--- src/rtl/color_centroid_pkg.sv ---
// Shared types and default widths for the colour centroid block.
// Holds the FSM state enum and the divider latency constant.
package color_centroid_pkg;

    localparam int X_W_D        = 11;
    localparam int Y_W_D        = 10;
    localparam int CNT_W_D      = 20;
    localparam int SUM_W_D      = 31;
    localparam int MIN_PIXELS_D = 16;

    // One load cycle plus one cycle per quotient bit.
    localparam int DIV_CYC = SUM_W_D + 1;

    typedef enum logic [2:0] {
        IDLE,
        DIV_BX,
        DIV_BY,
        DIV_GX,
        DIV_GY,
        DONE
    } state_t;

endpackage

--- src/rtl/color_centroid_divider.sv ---
// Restoring sequential divider, one quotient bit per cycle.
// Ports: clk, reset (sync, high), start, dividend, divisor -> quotient, done.
module seq_divider #(
    parameter int W = 31
) (
    input  logic         clk,
    input  logic         reset,
    input  logic         start,
    input  logic [W-1:0] dividend,
    input  logic [W-1:0] divisor,
    output logic [W-1:0] quotient,
    output logic         done
);

    localparam int CW = $clog2(W + 1);

    // r_dq starts as the dividend; quotient bits shift in from the right.
    logic [W-1:0]  r_dq;
    logic [W-1:0]  r_dvs;
    logic [W-1:0]  r_rem;
    logic [CW-1:0] r_cnt;
    logic          r_run;

    logic [W:0]    w_sh;
    logic [W:0]    w_diff;
    logic          w_ge;
    logic [W-1:0]  w_rem_nx;
    logic          w_unused;

    assign w_sh     = {r_rem, r_dq[W-1]};
    assign w_ge     = (w_sh >= {1'b0, r_dvs});
    assign w_diff   = w_sh - {1'b0, r_dvs};
    assign w_rem_nx = w_ge ? w_diff[W-1:0] : w_sh[W-1:0];
    assign w_unused = &{1'b0, w_diff[W]};

    // The final quotient bit is presented combinationally with done,
    // so the whole division fits in load + W cycles.
    assign quotient = {r_dq[W-2:0], w_ge};
    assign done     = r_run && (r_cnt == CW'(1));

    always_ff @(posedge clk) begin
        if (reset) begin
            r_dq  <= '0;
            r_dvs <= '0;
            r_rem <= '0;
            r_cnt <= '0;
            r_run <= 1'b0;
        end else if (start) begin
            r_dq  <= dividend;
            r_dvs <= divisor;
            r_rem <= '0;
            r_cnt <= CW'(W);
            r_run <= 1'b1;
        end else if (r_run) begin
            r_dq  <= quotient;
            r_rem <= w_rem_nx;
            r_cnt <= r_cnt - CW'(1);
            if (r_cnt == CW'(1)) begin
                r_run <= 1'b0;
            end
        end
    end

endmodule

--- src/rtl/color_centroid.sv ---
// Per-frame blue/green centroid reduction from HSV threshold flags.
// In: clk, reset, pixel_valid, hcount, vcount, is_blue, is_green, frame_end.
// Out: blue_x/y, green_x/y, *_found, centroid_valid, busy, frame_dropped.
module color_centroid
    import color_centroid_pkg::*;
#(
    parameter int X_W        = X_W_D,
    parameter int Y_W        = Y_W_D,
    parameter int CNT_W      = CNT_W_D,
    parameter int SUM_W      = SUM_W_D,
    parameter int MIN_PIXELS = MIN_PIXELS_D
) (
    input  logic           clk,
    input  logic           reset,
    input  logic           pixel_valid,
    input  logic [X_W-1:0] hcount,
    input  logic [Y_W-1:0] vcount,
    input  logic           is_blue,
    input  logic           is_green,
    input  logic           frame_end,
    output logic [X_W-1:0] blue_x,
    output logic [Y_W-1:0] blue_y,
    output logic [X_W-1:0] green_x,
    output logic [Y_W-1:0] green_y,
    output logic           blue_found,
    output logic           green_found,
    output logic           centroid_valid,
    output logic           busy,
    output logic           frame_dropped
);

    function automatic logic [SUM_W-1:0] sat_add(
        input logic [SUM_W-1:0] a,
        input logic [SUM_W-1:0] b
    );
        logic [SUM_W:0] s;
        s = {1'b0, a} + {1'b0, b};
        return s[SUM_W] ? '1 : s[SUM_W-1:0];
    endfunction

    function automatic logic [CNT_W-1:0] sat_inc(
        input logic [CNT_W-1:0] a
    );
        return (&a) ? a : a + CNT_W'(1);
    endfunction

    logic [CNT_W-1:0] r_bcnt, r_gcnt;
    logic [SUM_W-1:0] r_bsx, r_bsy, r_gsx, r_gsy;
    logic [CNT_W-1:0] w_bcnt_nx, w_gcnt_nx;
    logic [SUM_W-1:0] w_bsx_nx, w_bsy_nx, w_gsx_nx, w_gsy_nx;

    logic [CNT_W-1:0] r_snap_bcnt, r_snap_gcnt;
    logic [SUM_W-1:0] r_snap_bsx, r_snap_bsy;
    logic [SUM_W-1:0] r_snap_gsx, r_snap_gsy;

    state_t           r_state, w_state_nx;
    logic             r_issued;
    logic             w_start;
    logic             w_div_done;
    logic [SUM_W-1:0] w_dividend, w_divisor, w_quot;
    logic [SUM_W-1:0] w_bdvs, w_gdvs;

    logic [X_W-1:0]   r_q_bx, r_q_gx;
    logic [Y_W-1:0]   r_q_by, r_q_gy;

    logic             w_b_hit, w_g_hit;
    logic             w_busy, w_accept;
    logic             w_bfound, w_gfound;
    logic             w_unused;

    assign w_b_hit = pixel_valid & is_blue;
    assign w_g_hit = pixel_valid & is_green;

    // Totals including the current cycle's pixel.
    assign w_bcnt_nx = w_b_hit ? sat_inc(r_bcnt) : r_bcnt;
    assign w_bsx_nx  = w_b_hit ? sat_add(r_bsx, SUM_W'(hcount)) : r_bsx;
    assign w_bsy_nx  = w_b_hit ? sat_add(r_bsy, SUM_W'(vcount)) : r_bsy;
    assign w_gcnt_nx = w_g_hit ? sat_inc(r_gcnt) : r_gcnt;
    assign w_gsx_nx  = w_g_hit ? sat_add(r_gsx, SUM_W'(hcount)) : r_gsx;
    assign w_gsy_nx  = w_g_hit ? sat_add(r_gsy, SUM_W'(vcount)) : r_gsy;

    // busy covers the valid cycle too, so a frame_end there is dropped.
    assign w_busy        = (r_state != IDLE) | centroid_valid;
    assign w_accept      = frame_end & ~w_busy;
    assign busy          = w_busy;
    assign frame_dropped = frame_end & w_busy;

    assign w_bfound = (r_snap_bcnt >= CNT_W'(MIN_PIXELS));
    assign w_gfound = (r_snap_gcnt >= CNT_W'(MIN_PIXELS));

    assign w_bdvs = (r_snap_bcnt == '0) ? SUM_W'(1) : SUM_W'(r_snap_bcnt);
    assign w_gdvs = (r_snap_gcnt == '0) ? SUM_W'(1) : SUM_W'(r_snap_gcnt);

    assign w_unused = &{1'b0, w_quot[SUM_W-1:X_W]};

    always_ff @(posedge clk) begin
        if (reset) begin
            r_bcnt <= '0;
            r_bsx  <= '0;
            r_bsy  <= '0;
            r_gcnt <= '0;
            r_gsx  <= '0;
            r_gsy  <= '0;
        end else if (frame_end) begin
            r_bcnt <= '0;
            r_bsx  <= '0;
            r_bsy  <= '0;
            r_gcnt <= '0;
            r_gsx  <= '0;
            r_gsy  <= '0;
        end else begin
            r_bcnt <= w_bcnt_nx;
            r_bsx  <= w_bsx_nx;
            r_bsy  <= w_bsy_nx;
            r_gcnt <= w_gcnt_nx;
            r_gsx  <= w_gsx_nx;
            r_gsy  <= w_gsy_nx;
        end
    end

    always_ff @(posedge clk) begin
        if (reset) begin
            r_snap_bcnt <= '0;
            r_snap_bsx  <= '0;
            r_snap_bsy  <= '0;
            r_snap_gcnt <= '0;
            r_snap_gsx  <= '0;
            r_snap_gsy  <= '0;
        end else if (w_accept) begin
            r_snap_bcnt <= w_bcnt_nx;
            r_snap_bsx  <= w_bsx_nx;
            r_snap_bsy  <= w_bsy_nx;
            r_snap_gcnt <= w_gcnt_nx;
            r_snap_gsx  <= w_gsx_nx;
            r_snap_gsy  <= w_gsy_nx;
        end
    end

    always_ff @(posedge clk) begin
        if (reset) begin
            r_state <= IDLE;
        end else begin
            r_state <= w_state_nx;
        end
    end

    always_comb begin
        w_state_nx = r_state;
        w_start    = 1'b0;
        unique case (r_state)
            IDLE: begin
                if (w_accept) begin
                    w_state_nx = DIV_BX;
                end
            end
            DIV_BX: begin
                w_start = ~r_issued;
                if (w_div_done) begin
                    w_state_nx = DIV_BY;
                end
            end
            DIV_BY: begin
                w_start = ~r_issued;
                if (w_div_done) begin
                    w_state_nx = DIV_GX;
                end
            end
            DIV_GX: begin
                w_start = ~r_issued;
                if (w_div_done) begin
                    w_state_nx = DIV_GY;
                end
            end
            DIV_GY: begin
                w_start = ~r_issued;
                if (w_div_done) begin
                    w_state_nx = DONE;
                end
            end
            DONE: begin
                w_state_nx = IDLE;
            end
            default: begin
                w_state_nx = IDLE;
            end
        endcase
    end

    always_comb begin
        w_dividend = '0;
        w_divisor  = w_bdvs;
        unique case (r_state)
            DIV_BX: begin
                w_dividend = r_snap_bsx;
                w_divisor  = w_bdvs;
            end
            DIV_BY: begin
                w_dividend = r_snap_bsy;
                w_divisor  = w_bdvs;
            end
            DIV_GX: begin
                w_dividend = r_snap_gsx;
                w_divisor  = w_gdvs;
            end
            DIV_GY: begin
                w_dividend = r_snap_gsy;
                w_divisor  = w_gdvs;
            end
            default: begin
            end
        endcase
    end

    // One start per DIV state; cleared when the divider reports done.
    always_ff @(posedge clk) begin
        if (reset) begin
            r_issued <= 1'b0;
        end else if (w_div_done) begin
            r_issued <= 1'b0;
        end else if (w_start) begin
            r_issued <= 1'b1;
        end
    end

    seq_divider #(
        .W(SUM_W)
    ) u_div (
        .clk      (clk),
        .reset    (reset),
        .start    (w_start),
        .dividend (w_dividend),
        .divisor  (w_divisor),
        .quotient (w_quot),
        .done     (w_div_done)
    );

    always_ff @(posedge clk) begin
        if (reset) begin
            r_q_bx <= '0;
            r_q_by <= '0;
            r_q_gx <= '0;
            r_q_gy <= '0;
        end else if (w_div_done) begin
            unique case (r_state)
                DIV_BX:  r_q_bx <= w_quot[X_W-1:0];
                DIV_BY:  r_q_by <= w_quot[Y_W-1:0];
                DIV_GX:  r_q_gx <= w_quot[X_W-1:0];
                DIV_GY:  r_q_gy <= w_quot[Y_W-1:0];
                default: begin
                end
            endcase
        end
    end

    // Coordinates of a colour not found keep their previous value.
    always_ff @(posedge clk) begin
        if (reset) begin
            blue_x         <= '0;
            blue_y         <= '0;
            green_x        <= '0;
            green_y        <= '0;
            blue_found     <= 1'b0;
            green_found    <= 1'b0;
            centroid_valid <= 1'b0;
        end else begin
            centroid_valid <= 1'b0;
            if (r_state == DONE) begin
                centroid_valid <= 1'b1;
                blue_found     <= w_bfound;
                green_found    <= w_gfound;
                if (w_bfound) begin
                    blue_x <= r_q_bx;
                    blue_y <= r_q_by;
                end
                if (w_gfound) begin
                    green_x <= r_q_gx;
                    green_y <= r_q_gy;
                end
            end
        end
    end

endmodule

--- config.mk ---
export PLATFORM = asap7
export DESIGN_NAME = color_centroid
export DESIGN_NICKNAME = d
export VERILOG_FILES = /design/src/rtl/color_centroid_pkg.sv /design/src/rtl/color_centroid_divider.sv /design/src/rtl/color_centroid.sv
export SDC_FILE = /design/constraint.sdc
export NUM_CORES = 1
export LEC_CHECK = 0
export BUFFER_PORTS_ARGS = -buffer_cell BUFx2_ASAP7_75t_R
export CORE_UTILIZATION = 40
export CORNER = TC
export DETAILED_ROUTE_END_ITERATION = 8
export GPL_ROUTABILITY_DRIVEN = 0
export GPL_TIMING_DRIVEN = 0
export PLACE_DENSITY = 0.61
export SYNTH_ARGS = -nofsm -noshare
export SYNTH_HDL_FRONTEND = slang
export SYNTH_SLANG_ARGS = --single-unit
--- constraint.sdc ---
# times in ps, capacitances in fF
create_clock -name clk -period 380 [get_ports clk]
set_input_delay 38 -clock clk [delete_from_list [all_inputs] [get_ports clk]]
set_output_delay 38 -clock clk [all_outputs]
set_load 0.5 [all_outputs]
# == Word-level counts from Yosys, hierarchy flattened ==
# Cells that the tools add are included.
# op_classes
addsub,8
magnitude_cmp,3
eq_ne,11
muxes,32
bitwise,7
n_reduce_logical,20
# op_table
operator,count
$mux 31,11
$mux 20,7
$pmux 31 s4,1
$add 31x10->32,2
$add 31x11->32,2
$add 20x1->20 const B,2
$ge 20x5->1 const B,2
$logic_not 20->1,2
$reduce_and 20->1,2
$ge 32x31->1,1
$sub 31x31->31,1
$mux 3,5
$pmux 3 s5,1
$reduce_and 2->1,6
$mux 5,2
$ne 2x1->1 const B,4
$reduce_or 2->1,4
$eq 3x2->1 const B,2
$eq 3x3->1 const B,2
$eq 5x1->1 const B,1
$mux 1,5
$reduce_and 5->1,1
$sub 5x1->5 const B,1
$and 1x1->1,4
other kinds (9),10
# totals
register_bits,518
elab_cells,111

# == Depth between registers and ports, before layout ==
# Gate-level depths: netlist of run 1.
# logic_depth
depth_word,6
ltp_mapped,13
depth_no_buf,12

# == Modules after synthesis ==
# A second synthesis of run 1 with hierarchy kept.
# unflattened
cells_unflattened,3236
hier_area_um2,427.194
# by_module_without_submodules
mod,instances,cells_each,area_each_um2
color_centroid,1,2360,321.081
seq_divider,1,876,106.113

# == Worst setup path after synthesis of run 1 ==
# Ideal clock, no wire load.
# synth_path
kind,flip-flop to flip-flop
from,reg u_div.r_dvs[0]
to,reg u_div.r_rem[16]
setup_time_ps,20.6
t_arrival_ps,403.7
t_required_ps,359.4
setup_slack_ps,-44.3
stages_incl_launch_ff,14
path_buffers,2
synth_period_minus_slack_ps,424.3
cell_sequence,DFFHQNx1 > INVx1 > AND2x2 > FAx1 > MAJx2 > OA211x2 > OR2x2 > AO221x1 > BUFx2 > AO211x2 > BUFx2 > AND2x2 > NAND3x1 > AND4x1
# synth_via
elab_chain_cells,2
elab_cells_between_ends,3
cone_classes,add/sub (1); order compare (1); mux (1)
# synth_rtl
element,line,source
start: declaration,color_centroid_divider.sv:19,logic [W-1:0] r_dvs;
start signal: assignment,color_centroid_divider.sv:50,r_dvs <= divisor;
$sub 31x31->31 or $ge 32x31->1 (tied branches),"color_centroid_divider.sv:32, color_centroid_divider.sv:31",
$mux 31 (*),color_centroid_divider.sv:33,assign w_rem_nx = w_ge ? w_diff[W-1:0] : w_sh[W-1:0];
end signal: assignment,color_centroid_divider.sv:56,r_rem <= w_rem_nx;
end: declaration,color_centroid_divider.sv:20,logic [W-1:0] r_rem;
# Mark *: on every way between the ends. The rest lies on a longest branch, timed or not.
# A chain may end at the register's enable or synchronous reset.

# == Worst setup path after layout of run 1 ==
# Ends and elaborated chain as after synthesis.

==> summary.md, run 1 <==
The cell count of the worst reg-to-reg path was 13. Counting distinct cell types in the post-synthesis netlist gives 49. The fraction of layout cells with a size suffix above 1 was 0.4479. Synthesis inferred 507 register bits. The wire-length estimate of the detail-placed layout is 7810 um.

After the last flow step, the layout net total stands at 3,236. Setup repair after global routing could not meet its margin everywhere. The worst clock skew on the final layout was 13.56 ps.

The number of buffers added on ports works out to 63. The run finished, with violations left. The worst path in the final design needs a cycle of 428.4 ps, including I/O delays and setup. The max-capacitance violation count was 0; the ratio of routed vias to standard cells was 8.340. The sequential element share of the synthesized area was 0.3704; the DRC violations left was 0.

TritonCTS built the clock tree. The initialized floorplan defines 116 standard-cell rows. Slowest cell on the critical path: DFFHQNx1_ASAP7_75t_R. The effective utilization at floorplan came out at 0.4041.

The vertical die dimension is 33.59 um, and the number of global-route vias before repair is 25,690. In this run the critical register-to-register path is captured at u_div.r_rem[16]. The count of H-tree levels built during CTS is 1, and the critical path's largest stage delay is 63 ps.

The tools report the synthesized cell area as 399.1 um2. For the pin with the worst max-slew slack, the measured transition is 119.9 ps. For the antenna diode count, the log shows 0.

The fraction of synthesis flops using an asynchronous set or reset pin works out to 0. The checks that failed: negative setup slack. The worst setup path is captured at a flop.

The routed wire length was 10,480 um. The tools report the final non-filler cell total as 3,515. The per-cell routed wire length is 2.980 um, and the layout overhead on the synthesized area is 11.27%. The setup path with the least slack is of type flop to flop.

The last element of the critical path was u_div.r_rem[16]. The detail route stage leaves a number of antenna-violating nets equal to 0. Timing startpoint of the critical path: u_div.r_dvs[0].

The worst slack after detailed placement is -70.59 ps, and the CTS sink count is 507. Timing would allow up to 2334 MHz. Entering global routing, the biggest net connects 24 pins. The number of logic stages on the critical path including buffering works out to 13. Clock-pin slew was measured on the worst setup and hold paths at 19 ps.

In this run, the number of DRC markers left after iteration 0 of detailed routing was 706. The number of instances in the synthesized netlist came out at 2,934. The average footprint of a synthesized cell works out to 0.1360 um2. For this run, the leading register cell type out of synthesis is DFFHQNx1_ASAP7_75t_R.

Across all register-to-register paths, the minimum setup slack is -48 ps. The tools report the library cell used as clock root buffer as BUFx8_ASAP7_75t_R. The core region is 987.7 um2. The overall overflow remaining after global route is 0.

The logs give 517 ps for the data arrival time of the critical path and 0.1076 for the global router's overall resource usage. The total of warnings raised by yosys is 1. The count of final hold-check violations was 0; the clock insertion delay at the later pin of the skew report was 106 ps. The max-slew violation count was 0; the net count after synthesis was 2,966. The cell that appears most often on the critical path is AND2x4_ASAP7_75t_R.

The signal on the critical path passes through INVx2, AND2x4, FAx1, MAJx2, OA211x2, OR2x2, AO221x1, BUFx3, AO211x2, BUFx6f, AND2x4, NAND3x1, AND4x1. The pre-antenna-repair detailed-routing pass consisted of 4 iterations. The tools report the beginning of the worst register-to-register path as u_div.r_dvs[0]. VDD sags by at most 10.41 mV. Hold timing on the final database bottoms out at a slack of 11.66 ps.

The floorplan step set the die width to 33.59 um. The run gives 29,320 as the total number of vias. The global-route wire length before repair was 15,140 um. Clock tree synthesis inserted a total of 28 buffers. For this design the ratio of total power to cell area is 9669 nW/um2.

For this design the top-level I/O count stands at 74. STA classifies the critical path startpoint as a flop. The maximum fanout count along the critical path came out at 6. The cell family contributing the most delay on the critical path is simple AND/OR/NAND/NOR gates. The die area was 1128 um2. In this run the worst hold path is classified as input port to flop.

The run gives 0.6255 as the remaining max-slew budget at the tightest pin. Counting tap cells, the placed design contains a total of 3,288 instances. For this design the static power due to leakage is 0.4279 uW.

The hold-fix buffer count after cts is 0, and the buffers plus inverters on the worst setup path is 3. Deepest clock path buffer count: 3. STA puts the critical path data required time at 468 ps. The tools report the post-route worst setup slack as -48.43 ps.

The final setup violation count was 103; the portion of the clock cycle consumed by the worst path in the final layout was 1.127.
-- report_power, final --
group | switching, uW | internal (uW)
Clock | 563 | 598
Sequential | 74.1 | 1690
Combinational | 683 | 688
-- metrics by stage --
step | TNS, ps | util | total power, uW | area (um2)
after floorplan | -773.2 | - | 2809 | 399.6
after global placement | -6589 | 0.4178 | 2979 | 412.7
after detailed placement | -7066 | 0.4178 | 2989 | 412.7
after CTS | -2712 | 0.4434 | 4265 | 437.9
after global routing | -3105 | 0.4496 | 4381 | 444.1
final | -2235 | 0.4496 | 4294 | 444.1
-- metal layers --
layer | global-route usage | wire length (um)
M2 | 0.2623 | 4153
M3 | 0.2268 | 5211
M4 | 0.02058 | 963
M5 | 0.01071 | 147
M6 | 0 | 0
M7 | 0 | 0
-- cell type report --
class / instances / area [um2]
clock buffers: 46 / 10.95
clock inverters: 4 / 0.6124
inverters: 219 / 9.812
plain buffers: 199 / 15.94
flip-flops and latches: 507 / 147.9
multi-input cells: 2007 / 229.0
well taps: 291 / 8.486
repair buffers: 242 / 21.45
fillers: 4715 / 543.6
-- placed cells by master (no fill, tap or decap), types with 27 or more instances in the layout --
| cell | n |
|---|---|
| NAND2x1_ASAP7_75t_R | 240 |
| AO21x1_ASAP7_75t_R | 111 |
| BUFx3_ASAP7_75t_R | 170 |
| AO22x1_ASAP7_75t_R | 29 |
| AOI21x1_ASAP7_75t_R | 86 |
| AOI221x1_ASAP7_75t_R | 52 |
| OA222x2_ASAP7_75t_R | 31 |
| AND4x1_ASAP7_75t_R | 32 |
| XOR2x2_ASAP7_75t_R | 49 |
| XNOR2x2_ASAP7_75t_R | 141 |
| OR3x1_ASAP7_75t_R | 135 |
| OAI21x1_ASAP7_75t_R | 42 |
| OA22x2_ASAP7_75t_R | 33 |
| OA211x2_ASAP7_75t_R | 256 |
| BUFx6f_ASAP7_75t_R | 34 |
| NOR2x1_ASAP7_75t_R | 112 |
| AOI211x1_ASAP7_75t_R | 33 |
| OR4x1_ASAP7_75t_R | 53 |
| OA21x2_ASAP7_75t_R | 70 |
| OR2x2_ASAP7_75t_R | 81 |
| AND3x1_ASAP7_75t_R | 57 |
| DFFHQNx1_ASAP7_75t_R | 504 |
| BUFx2_ASAP7_75t_R | 243 |
| INVx1_ASAP7_75t_R | 206 |
| MAJx2_ASAP7_75t_R | 27 |
| AND2x2_ASAP7_75t_R | 179 |
-- Yosys cell counts, types with 3 or more instances --
cell type	number	share of area
AOI21x1_ASAP7_75t_R	86	0.025
NAND2x1_ASAP7_75t_R	244	0.053
XNOR2x2_ASAP7_75t_R	141	0.057
AND4x1_ASAP7_75t_R	33	0.0084
MAJx2_ASAP7_75t_R	27	0.0089
INVx1_ASAP7_75t_R	213	0.023
BUFx2_ASAP7_75t_R	187	0.034
FAx1_ASAP7_75t_R	5	0.0026
INVx2_ASAP7_75t_R	6	0.00088
OR4x1_ASAP7_75t_R	53	0.014
AND2x2_ASAP7_75t_R	192	0.042
OA22x2_ASAP7_75t_R	33	0.012
AND3x1_ASAP7_75t_R	60	0.013
OA21x2_ASAP7_75t_R	70	0.018
OA222x2_ASAP7_75t_R	31	0.014
OR5x1_ASAP7_75t_R	21	0.0061
AND5x1_ASAP7_75t_R	6	0.0018
BUFx3_ASAP7_75t_R	10	0.0022
OAI22x1_ASAP7_75t_R	10	0.0037
AO22x1_ASAP7_75t_R	35	0.012
AO32x1_ASAP7_75t_R	13	0.0038
DFFHQNx1_ASAP7_75t_R	507	0.37
AOI211x1_ASAP7_75t_R	33	0.014
NAND3x1_ASAP7_75t_R	8	0.0032
NOR3x1_ASAP7_75t_R	8	0.0032
OR3x1_ASAP7_75t_R	138	0.030
XOR2x2_ASAP7_75t_R	49	0.020
AO31x2_ASAP7_75t_R	4	0.0023
AOI221x1_ASAP7_75t_R	52	0.027
XNOR2x1_ASAP7_75t_R	8	0.0035
OAI21x1_ASAP7_75t_R	42	0.012
OR2x2_ASAP7_75t_R	82	0.018
AO211x2_ASAP7_75t_R	6	0.0035
AO221x1_ASAP7_75t_R	9	0.0033
AO21x1_ASAP7_75t_R	115	0.025
OA211x2_ASAP7_75t_R	256	0.075
BUFx6f_ASAP7_75t_R	3	0.0011
AOI22x1_ASAP7_75t_R	3	0.0011
NOR2x1_ASAP7_75t_R	121	0.027
OA31x2_ASAP7_75t_R	3	0.0016
-- state kept, by name (all words and copies together), names as in the netlist, 10 cells and up --
| register | cells |
|---|---|
| r_q_by | 10 |
| green_y | 10 |
| r_q_gx | 11 |
| r_snap_gsx | 31 |
| r_gcnt | 20 |
| r_bsx | 31 |
| r_snap_bsx | 31 |
| r_gsy | 31 |
| r_snap_bcnt | 20 |
| r_bsy | 31 |
| r_snap_bsy | 31 |
| r_snap_gcnt | 20 |
| blue_y | 10 |
| u_div.r_rem | 31 |
| blue_x | 11 |
| u_div.r_dvs | 20 |
| r_snap_gsy | 31 |
| r_q_gy | 10 |
| r_gsx | 31 |
| r_q_bx | 11 |
| u_div.r_dq | 31 |
| green_x | 11 |
| r_bcnt | 20 |
-- worst min-delay path by stage --
stage / start / endpoint / slack (ps) / depth (start not counted)
after CTS: vcount[0] / r_bsy[0] / 3 / 4
after global routing: hcount[0] / r_gsx[0] / 7 / 4
after detailed placement: r_snap_bsy[20] / r_snap_bsy[20] / 61 / 1
final: hcount[0] / r_gsx[0] / 12 / 4
after floorplan: r_snap_gsy[13] / r_snap_gsy[13] / 58 / 1
after global placement: r_snap_bsy[21] / r_snap_bsy[21] / 61 / 1
-- timing repair --
item,in CTS,in global routing
cloned,5,0
pin swaps,108,129
endpoints found under the setup margin,240,235
resized for setup,71,32
setup buffers,118,57
endpoints found under the hold margin,0,0
-- worst register-to-register path, stage by stage (launching register included) --
cell and delay [ps]:
DFFHQNx1_ASAP7_75t_R 63, INVx2_ASAP7_75t_R 16, AND2x4_ASAP7_75t_R 21, FAx1_ASAP7_75t_R 22
MAJx2_ASAP7_75t_R 39, OA211x2_ASAP7_75t_R 34, OR2x2_ASAP7_75t_R 27, AO221x1_ASAP7_75t_R 30
BUFx3_ASAP7_75t_R 22, AO211x2_ASAP7_75t_R 39, BUFx6f_ASAP7_75t_R 30, AND2x4_ASAP7_75t_R 24
NAND3x1_ASAP7_75t_R 14, AND4x1_ASAP7_75t_R 33
-- kinds of logic after synthesis --
kind of cell / after synthesis / share of synthesized area
xor gates and xnor gates: 198 / 0.07986
DFF: 507 / 0.3704
and+or+nand+nor: 972 / 0.2217
adders and majority gates: 32 / 0.01143
AOI/OAI and AO/OA: 805 / 0.2546
buffers and inverters: 420 / 0.06196
(Power assumes the default switching activity.)
==> inputs of run 2 (changes only) <==
--- a/config.mk
+++ b/config.mk
@@ -8,6 +8,7 @@
 export BUFFER_PORTS_ARGS = -buffer_cell BUFx2_ASAP7_75t_R
 export CORE_UTILIZATION = 40
 export CORNER = TC
+export CTS_BUF_LIST = BUFx4_ASAP7_75t_R BUFx8_ASAP7_75t_R
 export DETAILED_ROUTE_END_ITERATION = 8
 export GPL_ROUTABILITY_DRIVEN = 0
 export GPL_TIMING_DRIVEN = 0
==> summary.md, run 2 (same netlist as run 1, synthesis figures left out) <==
The clock passes through at most 3 buffers. The antenna diode count was 0; the layout overhead on the synthesized area was 12.01%. The portion of total power attributed to combinational logic is 0.300, and the cell count of the worst reg-to-reg path is 13. The portion of the clock cycle consumed by the worst path in the final layout is 1.119, and the maximum fanout count along the critical path is 6. STA puts the critical path data arrival time at 507 ps.

For this design, the slowest cell found on the critical path is DFFHQNx1_ASAP7_75t_R. Across all layers, the routed design uses 29,500 vias. Required arrival time at the worst endpoint: 462 ps.

Traced cell by cell, the critical path runs through INVx2, AND2x4, FAx1, MAJx2, OA211x2, OR2x2, AO221x1, BUFx3, AO211x2, BUFx6f, AND2x4, NAND3x1, AND4x1. The power density of the placed cells came out at 10,100 nW/um2. The beginning of the worst register-to-register path is u_div.r_dvs[0].

Detailed placement finished with a half-perimeter wire length of 7810 um. Type of the most critical hold path: input port to flop. The critical path capture point type is a flop. The final reports fail on negative setup slack. In this run, CTS created clock tree buffers numbering 61. The switching part of the total came out at 0.2982. Summed over all layers, the global routing overflow is 0. The pin count of the biggest net entering global routing is 17, and the number of buffers added on ports is 63. The net count of the finished layout is 3,245. Clock-pin slew was measured on the worst setup and hold paths at 15 ps. The logs give 0.4041 for the effective utilization at floorplan and -45.05 ps for the post-route worst setup slack.

The logs give 0 for the max-slew violation count and 5191 um for the M3 wire length. In this run the static leakage power is 0.4279 uW. Capture point of the worst reg-to-reg path: u_div.r_rem[16].

The portion of total power attributed to the clock network came out at 0.309. The flow ran to the end, but the final reports show violations. After the first detailed-routing iteration, the DRC count stood at 711. The library cell used as clock root buffer was BUFx8_ASAP7_75t_R. The critical path in this run is classified as flop to flop. Subtracting the final worst setup slack from the clock period gives 425.0 ps. The logs give 102 for the final setup violation count and 8.752 mV for the worst ir drop on vdd. In the routed design, unresolved DRC markers number 0. The critical path's largest stage delay came out at 62 ps. The first global-routing pass estimated 15,210 um of wire. The worst register-to-register path has a setup slack of -45 ps. The initialized floorplan defines 116 standard-cell rows. Fraction of layout cells with a size suffix above 1: 0.4530. The run gives 0 as the max-capacitance violation count. The die covers 1128 um2.

From bottom edge to top edge, the die measures 33.59 um. The tools report the number of antenna-violating nets in the routed design as 0. In the layout the commonest cells are DFFHQNx1_ASAP7_75t_R (505), OA211x2_ASAP7_75t_R (256), NAND2x1_ASAP7_75t_R (239), BUFx2_ASAP7_75t_R (235), INVx1_ASAP7_75t_R (208). Per-cell routed wire length: 2.964 um. At the pin with the least slew margin, the transition time is 117.7 ps. Pin placement for this block handled 74 I/O pins. CTS built an H-tree with a depth of 2. The remaining max-slew budget at the tightest pin was 0.6321; the sum of M4 wire segment lengths after detailed routing was 1051 um. The type of element launching the critical path is a flop. Counting instances, the worst hold path has a depth of 4.

TritonCTS built the clock tree. The start point of the worst hold path is vcount[0]. The leading cell type in the layout, fill and taps excluded was DFFHQNx1_ASAP7_75t_R. The tools report the number of global-route vias before repair as 25,930. The run gives -70.59 ps as the worst slack after detailed placement. The later pin in the worst-skew pair is clocked with a latency of 96 ps. The tools report the count of final hold-check violations as 0. The analysis attributes to net switching a power of 1346 uW.

For this block, wires on M2 add up to 4124 um. The core region is 987.7 um2. The most common cell type on the critical path was AND2x4_ASAP7_75t_R. For the highest attainable clock frequency, the log shows 2353 MHz. Setup repair after global routing could not meet its margin everywhere.

Wires add up to 10,540 um. CTS sink count: 507. For this run, the detailed router's first-pass iteration total came to 4. In the routed layout, each cell is associated on average with a via count of 8.295. End of the worst hold path: r_bsy[0]. Once layout is complete, the cells apart from fillers number 3,556. The number of cells in the design after placement is 3,288.

The global router's overall resource usage was 0.1087; the horizontal die dimension was 33.59 um. Portion of total power attributed to sequential cells: 0.392. The timing startpoint of the critical path is u_div.r_dvs[0]. The internal power of the cells totals 3168 uW. The worst clock skew on the final layout was 7.858 ps.
==> run 2: cell types whose count changed in the layout (fill, tap and decap cells not counted), moves of 4 or more <==
cell,before,now
BUFx8_ASAP7_75t_R,3,81
BUFx16f_ASAP7_75t_R,26,0
BUFx3_ASAP7_75t_R,170,149
BUFx4_ASAP7_75t_R,0,14
INVx2_ASAP7_75t_R,12,24
BUFx2_ASAP7_75t_R,243,235
BUFx6f_ASAP7_75t_R,34,29
BUFx4f_ASAP7_75t_R,7,3
INVx4_ASAP7_75t_R,0,4
==> run 2: final cells by class <==
type / instances / area, um2
buffer: 200 / 16.07
clock buffer: 95 / 15.60
clock inverter: 20 / 1.298
fill: 4749 / 540.7
inverter: 219 / 9.769
multi-input combinational: 2007 / 229.0
sequential: 507 / 147.9
tap: 291 / 8.486
timing repair buffer: 217 / 18.94
==> run 2: power by group through the flow <==
stage / Combinational (uW) / Sequential, uW / Clock (uW)
after global routing: 1400 / 1770 / 1460
after CTS: 1320 / 1770 / 1400
after global placement: 1160 / 1820 / 0
final: 1350 / 1770 / 1390
after floorplan: 1010 / 1800 / 0
after detailed placement: 1170 / 1820 / 0
==> run 2: what timing repair did <==
| item | 4_1_cts | 5_1_grt |
|---|---|---|
| hold buffers | 0 | 0 |
| hold endpoints to repair | 0 | 0 |
| endpoints found under the setup margin | 227 | 222 |
| pin swaps | 100 | 123 |
| gates cloned | 6 | 1 |
| resized for setup | 77 | 21 |
| setup buffers | 84 | 64 |
==> run 2: worst max-delay path by stage <==
| stage | end | cells after the start |
|---|---|---|
| 6_report | u_div.r_rem[16] | 13 |
| 5_1_grt | u_div.r_rem[16] | 13 |
| 4_1_cts | r_snap_bsy[30] | 12 |
| 3_5_place_dp | u_div.r_rem[8] | 13 |
| 3_3_place_gp | r_snap_bsx[18] | 12 |
| 2_1_floorplan | u_div.r_rem[8] | 13 |
==> run 2: worst max-delay path, delay by kind of cell, from the launching register on <==
family	cells	cell delay, ps
adder cells (fa/ha/maj)	2	61
flip-flops	1	62
AND/OR/NAND/NOR	5	116
buffers and inverters	3	67
AO/OA/AOI/OAI	3	103
==> run 2: layer usage <==
layer,track usage,up-vias,share of wire
M2,0.2600,16750,0.39
M7,0,-,0
M3,0.2252,1673,0.49
M6,0,0,0
M5,0.01504,0,0.016
M1,-,10900,-
M4,0.02679,174,0.10
==> run 2: metrics by stage <==
step / hold WS (ps) / power (uW) / setup TNS (ps) / instance area (um2) / util
finish: 19.56 / 4515 / -1870 / 447.0 / 0.4526
global route: 13.46 / 4624 / -2756 / 447.0 / 0.4526
CTS: 10.72 / 4491 / -2363 / 440.4 / 0.4459
detailed placement: 61.34 / 2989 / -7066 / 412.7 / 0.4178
global placement: 61.22 / 2979 / -6589 / 412.7 / 0.4178
floorplan: 57.73 / 2809 / -773.2 / 399.6 / -
==> inputs of run 3 (changes only) <==
--- a/config.mk
+++ b/config.mk
@@ -12,7 +12,9 @@
 export DETAILED_ROUTE_END_ITERATION = 8
 export GPL_ROUTABILITY_DRIVEN = 0
 export GPL_TIMING_DRIVEN = 0
-export PLACE_DENSITY = 0.61
+export PLACE_DENSITY = 0.6
 export SYNTH_ARGS = -nofsm -noshare
 export SYNTH_HDL_FRONTEND = slang
+export SYNTH_HIERARCHICAL = 1
+export SYNTH_MINIMUM_KEEP_SIZE = 0
 export SYNTH_SLANG_ARGS = --single-unit
==> summary.md, run 3 <==
The clock transition at the registers of the reported paths came out at 15 ps. The type of the most critical hold path was input port to flop. The final layout contains 3,545 nets. For the pin with the worst max-slew slack, the measured transition is 99.48 ps. The deepest clock path buffer count was 3; the post-route worst setup slack was -47.89 ps. For this run, the number of Yosys warnings is 33. The overall overflow remaining after global route was 0. Measured in cells, the most critical reg-to-reg path has a length of 12. The fraction of layout cells with a size suffix above 1 works out to 0.4325. The run gives 0.288 as the portion of total power attributed to combinational logic. For the final database, setup skew stands at 8.456 ps.

For the effective utilization at floorplan, the log shows 0.4035. The gate family responsible for the most delay along the worst path was compound AO/OA/AOI/OAI gates. The number of global-route vias before repair is 27,370, and the switching part of the total is 0.2905. Synthesis produced 3,216 cells.

The portion of the clock cycle consumed by the worst path in the final layout is 1.126. Portion of total power attributed to sequential cells: 0.393. After floorplanning, the core was divided into 120 placement rows. The first-pass iteration count of the detailed router was 6. The number of logic stages on the critical path including buffering works out to 12. The ratio of routed vias to standard cells was 8.227; the required arrival time at the worst endpoint was 456 ps. The horizontal die dimension is 34.62 um, and the layout overhead on the synthesized area is 11.87%. The start-to-end type of the worst setup path was flop to flop. The repair_antennas step left the layout with diodes totalling 0.

The worst hold path depth was 3; the area of the placeable core was 1055 um2. For the remaining max-slew budget at the tightest pin, the log shows 0.6891. The worst setup path is captured at a flop. The total clock buffers created by CTS is 69.

Based on the critical path, the design can be clocked at up to 2337 MHz. A synthesized cell averages 0.1324 um2. The die is 34.62 um tall. The worst ir drop on vdd is 5.166 mV, and the synthesized cell area is 425.7 um2. After detailed routing, the average wire length per cell comes to 3.023 um. The power density of the placed cells works out to 9745 nW/um2. The tools report the final design utilization as 0.4514.

The final reports fail on negative setup slack. The count of final hold-check violations was 0; the buffers plus inverters on the worst setup path was 1. The tools report the die area as 1199 um2.

In this run the clock root is driven by a BUFx8_ASAP7_75t_R. The leading cell type in the layout, fill and taps excluded was DFFHQNx1_ASAP7_75t_R. The detailed router placed 31,750 vias in this run. The count of nets left with antenna violations once routing finished came out at 0. The max-slew violation count came out at 0. The H-tree was split into 3 levels. Setup repair after global routing could not meet its margin everywhere.

For the max-capacitance violation count, the log shows 0. The run finished, with violations left. The global router's overall resource usage is 0.1134. The number of buffers added on ports was 62; the post-route worst hold slack was 3.354 ps. The tools report the type of element launching the critical path as a flop. Summing all non-filler instances in the final layout gives an area of 476.3 um2.

In this run the cell area measured after placement is 440.8 um2. The switching power came out at 1348 uW. The tools report the static leakage as 0.4579 uW. The global-route wire length before repair was 16,630 um. The CTS sink count is 518, and the critical path's largest stage delay is 54 ps.

The number of top-level design ports was 74. The largest individual stage delay along the critical path comes from the cell DFFHQNx1_ASAP7_75t_R. Data on the critical path arrives at its endpoint at 504 ps. In this run the worst path has a maximum fanout of 8. The internal portion of the total power is 3292 uW. Summed over all nets, the half-perimeter wirelength after detailed placement is 8709 um. Final setup violation count: 146. The portion of total power attributed to the clock network was 0.319; the clock insertion delay at the later pin of the skew report was 95 ps.

The pin count of the biggest net entering global routing is 17. In this run, the number of DRC markers left after iteration 0 of detailed routing was 721. After detailed routing, the total wire length is 11,670 um.

The signal on the critical path passes through INVx1, NAND2x1, FAx1, OR2x2, AO21x1, AO221x1, AO21x2, AO31x2, AOI22x1, OR4x1, OR3x1, AOI221x1. The minimum clock period was 427.9 ps; the number of filler cells placed in the layout was 5,370. For this run, design rule violations remaining after detail routing come to 0.

TritonCTS built the clock tree. The tools report the worst slack after detailed placement as -77.96 ps. Leaving out fill and tap cells, the most frequent cells in the layout are DFFHQNx1_ASAP7_75t_R (513), NAND2x1_ASAP7_75t_R (292), INVx1_ASAP7_75t_R (274), OA211x2_ASAP7_75t_R (269), BUFx2_ASAP7_75t_R (247).
-- run 3: changes by cell type in the layout (fill, tap and decap cells not counted), sizes merged, moves of 23 or more --
cell,delta
OA22,-25
OA222,-31
AO21,+35
AND3,+32
OR2,-28
BUF,+23
OA21,+52
NOR2,-30
NAND2,+60
INV,+60
AO221,+41
-- run 3: layout make-up --
class / instances / area [um2] / share of cell area
tie cells: 11 / 0.4811 / 0.001010
clock inverters: 15 / 1.108 / 0.002327
inverters: 284 / 12.60 / 0.02645
plain buffers: 215 / 17.96 / 0.03772
flip-flops and latches: 518 / 151.1 / 0.3173
multi-input cells: 2195 / 248.0 / 0.5207
repair buffers: 219 / 19.49 / 0.04093
clock buffers: 101 / 16.72 / 0.03511
well taps: 301 / 8.777 / 0.01843
-- run 3: what timing repair did --
action                                  in CTS  in global routing
hold buffers                                 2                  0
pin swaps                                  117                111
cloned                                       8                  1
endpoints found under the setup margin     303                271
hold endpoints to repair                     2                  0
setup buffers                               92                 60
gates resized for setup                     82                 38
-- run 3: per-stage QoR --
| stage | cells | TNS [ps] | power (uW) |
|---|---|---|---|
| 2_1_floorplan | 3226 | -1800 | 2912 |
| 3_3_place_gp | 3589 | -10338 | 3086 |
| 3_5_place_dp | 3589 | -10529 | 3089 |
| 4_1_cts | 3802 | -2495 | 4625 |
| 5_1_grt | 3859 | -4012 | 4764 |
| 6_report | 3859 | -2459 | 4641 |
-- run 3: worst paths after layout --
check | start | to | slack [ps]
setup / recovery | r_bsx[0] | r_snap_bsx[30] | -48
setup reg to reg | r_bsx[0] | r_snap_bsx[30] | -48
hold / removal | reset | u_div/r_run | 3
hold reg to reg | r_bsx[30] | r_bsx[30] | 60
-- run 3: power groups by stage --
stage               Sequential [uW]  Clock (uW)  Combinational (uW)
global placement               1870           0                1210
finish                         1820        1480                1340
floorplan                      1860           0                1050
CTS                            1820        1490                1310
global route                   1830        1550                1390
detailed placement             1870           0                1220
-- run 3: routing by layer --
metal | global-route usage | vias up | routed length, um
M1 | - | 11830 | -
M2 | 0.2692 | 17900 | 4654
M3 | 0.2317 | 1736 | 5688
M4 | 0.02801 | 273 | 1004
M5 | 0.02244 | 10 | 311
M6 | 0 | 0 | 7
M7 | 0 | - | 0
-- run 3: worst min-delay path, cell delays in order --
cell                delay (ps)
BUFx2_ASAP7_75t_R           14
BUFx2_ASAP7_75t_R           34
NOR2x1_ASAP7_75t_R          19
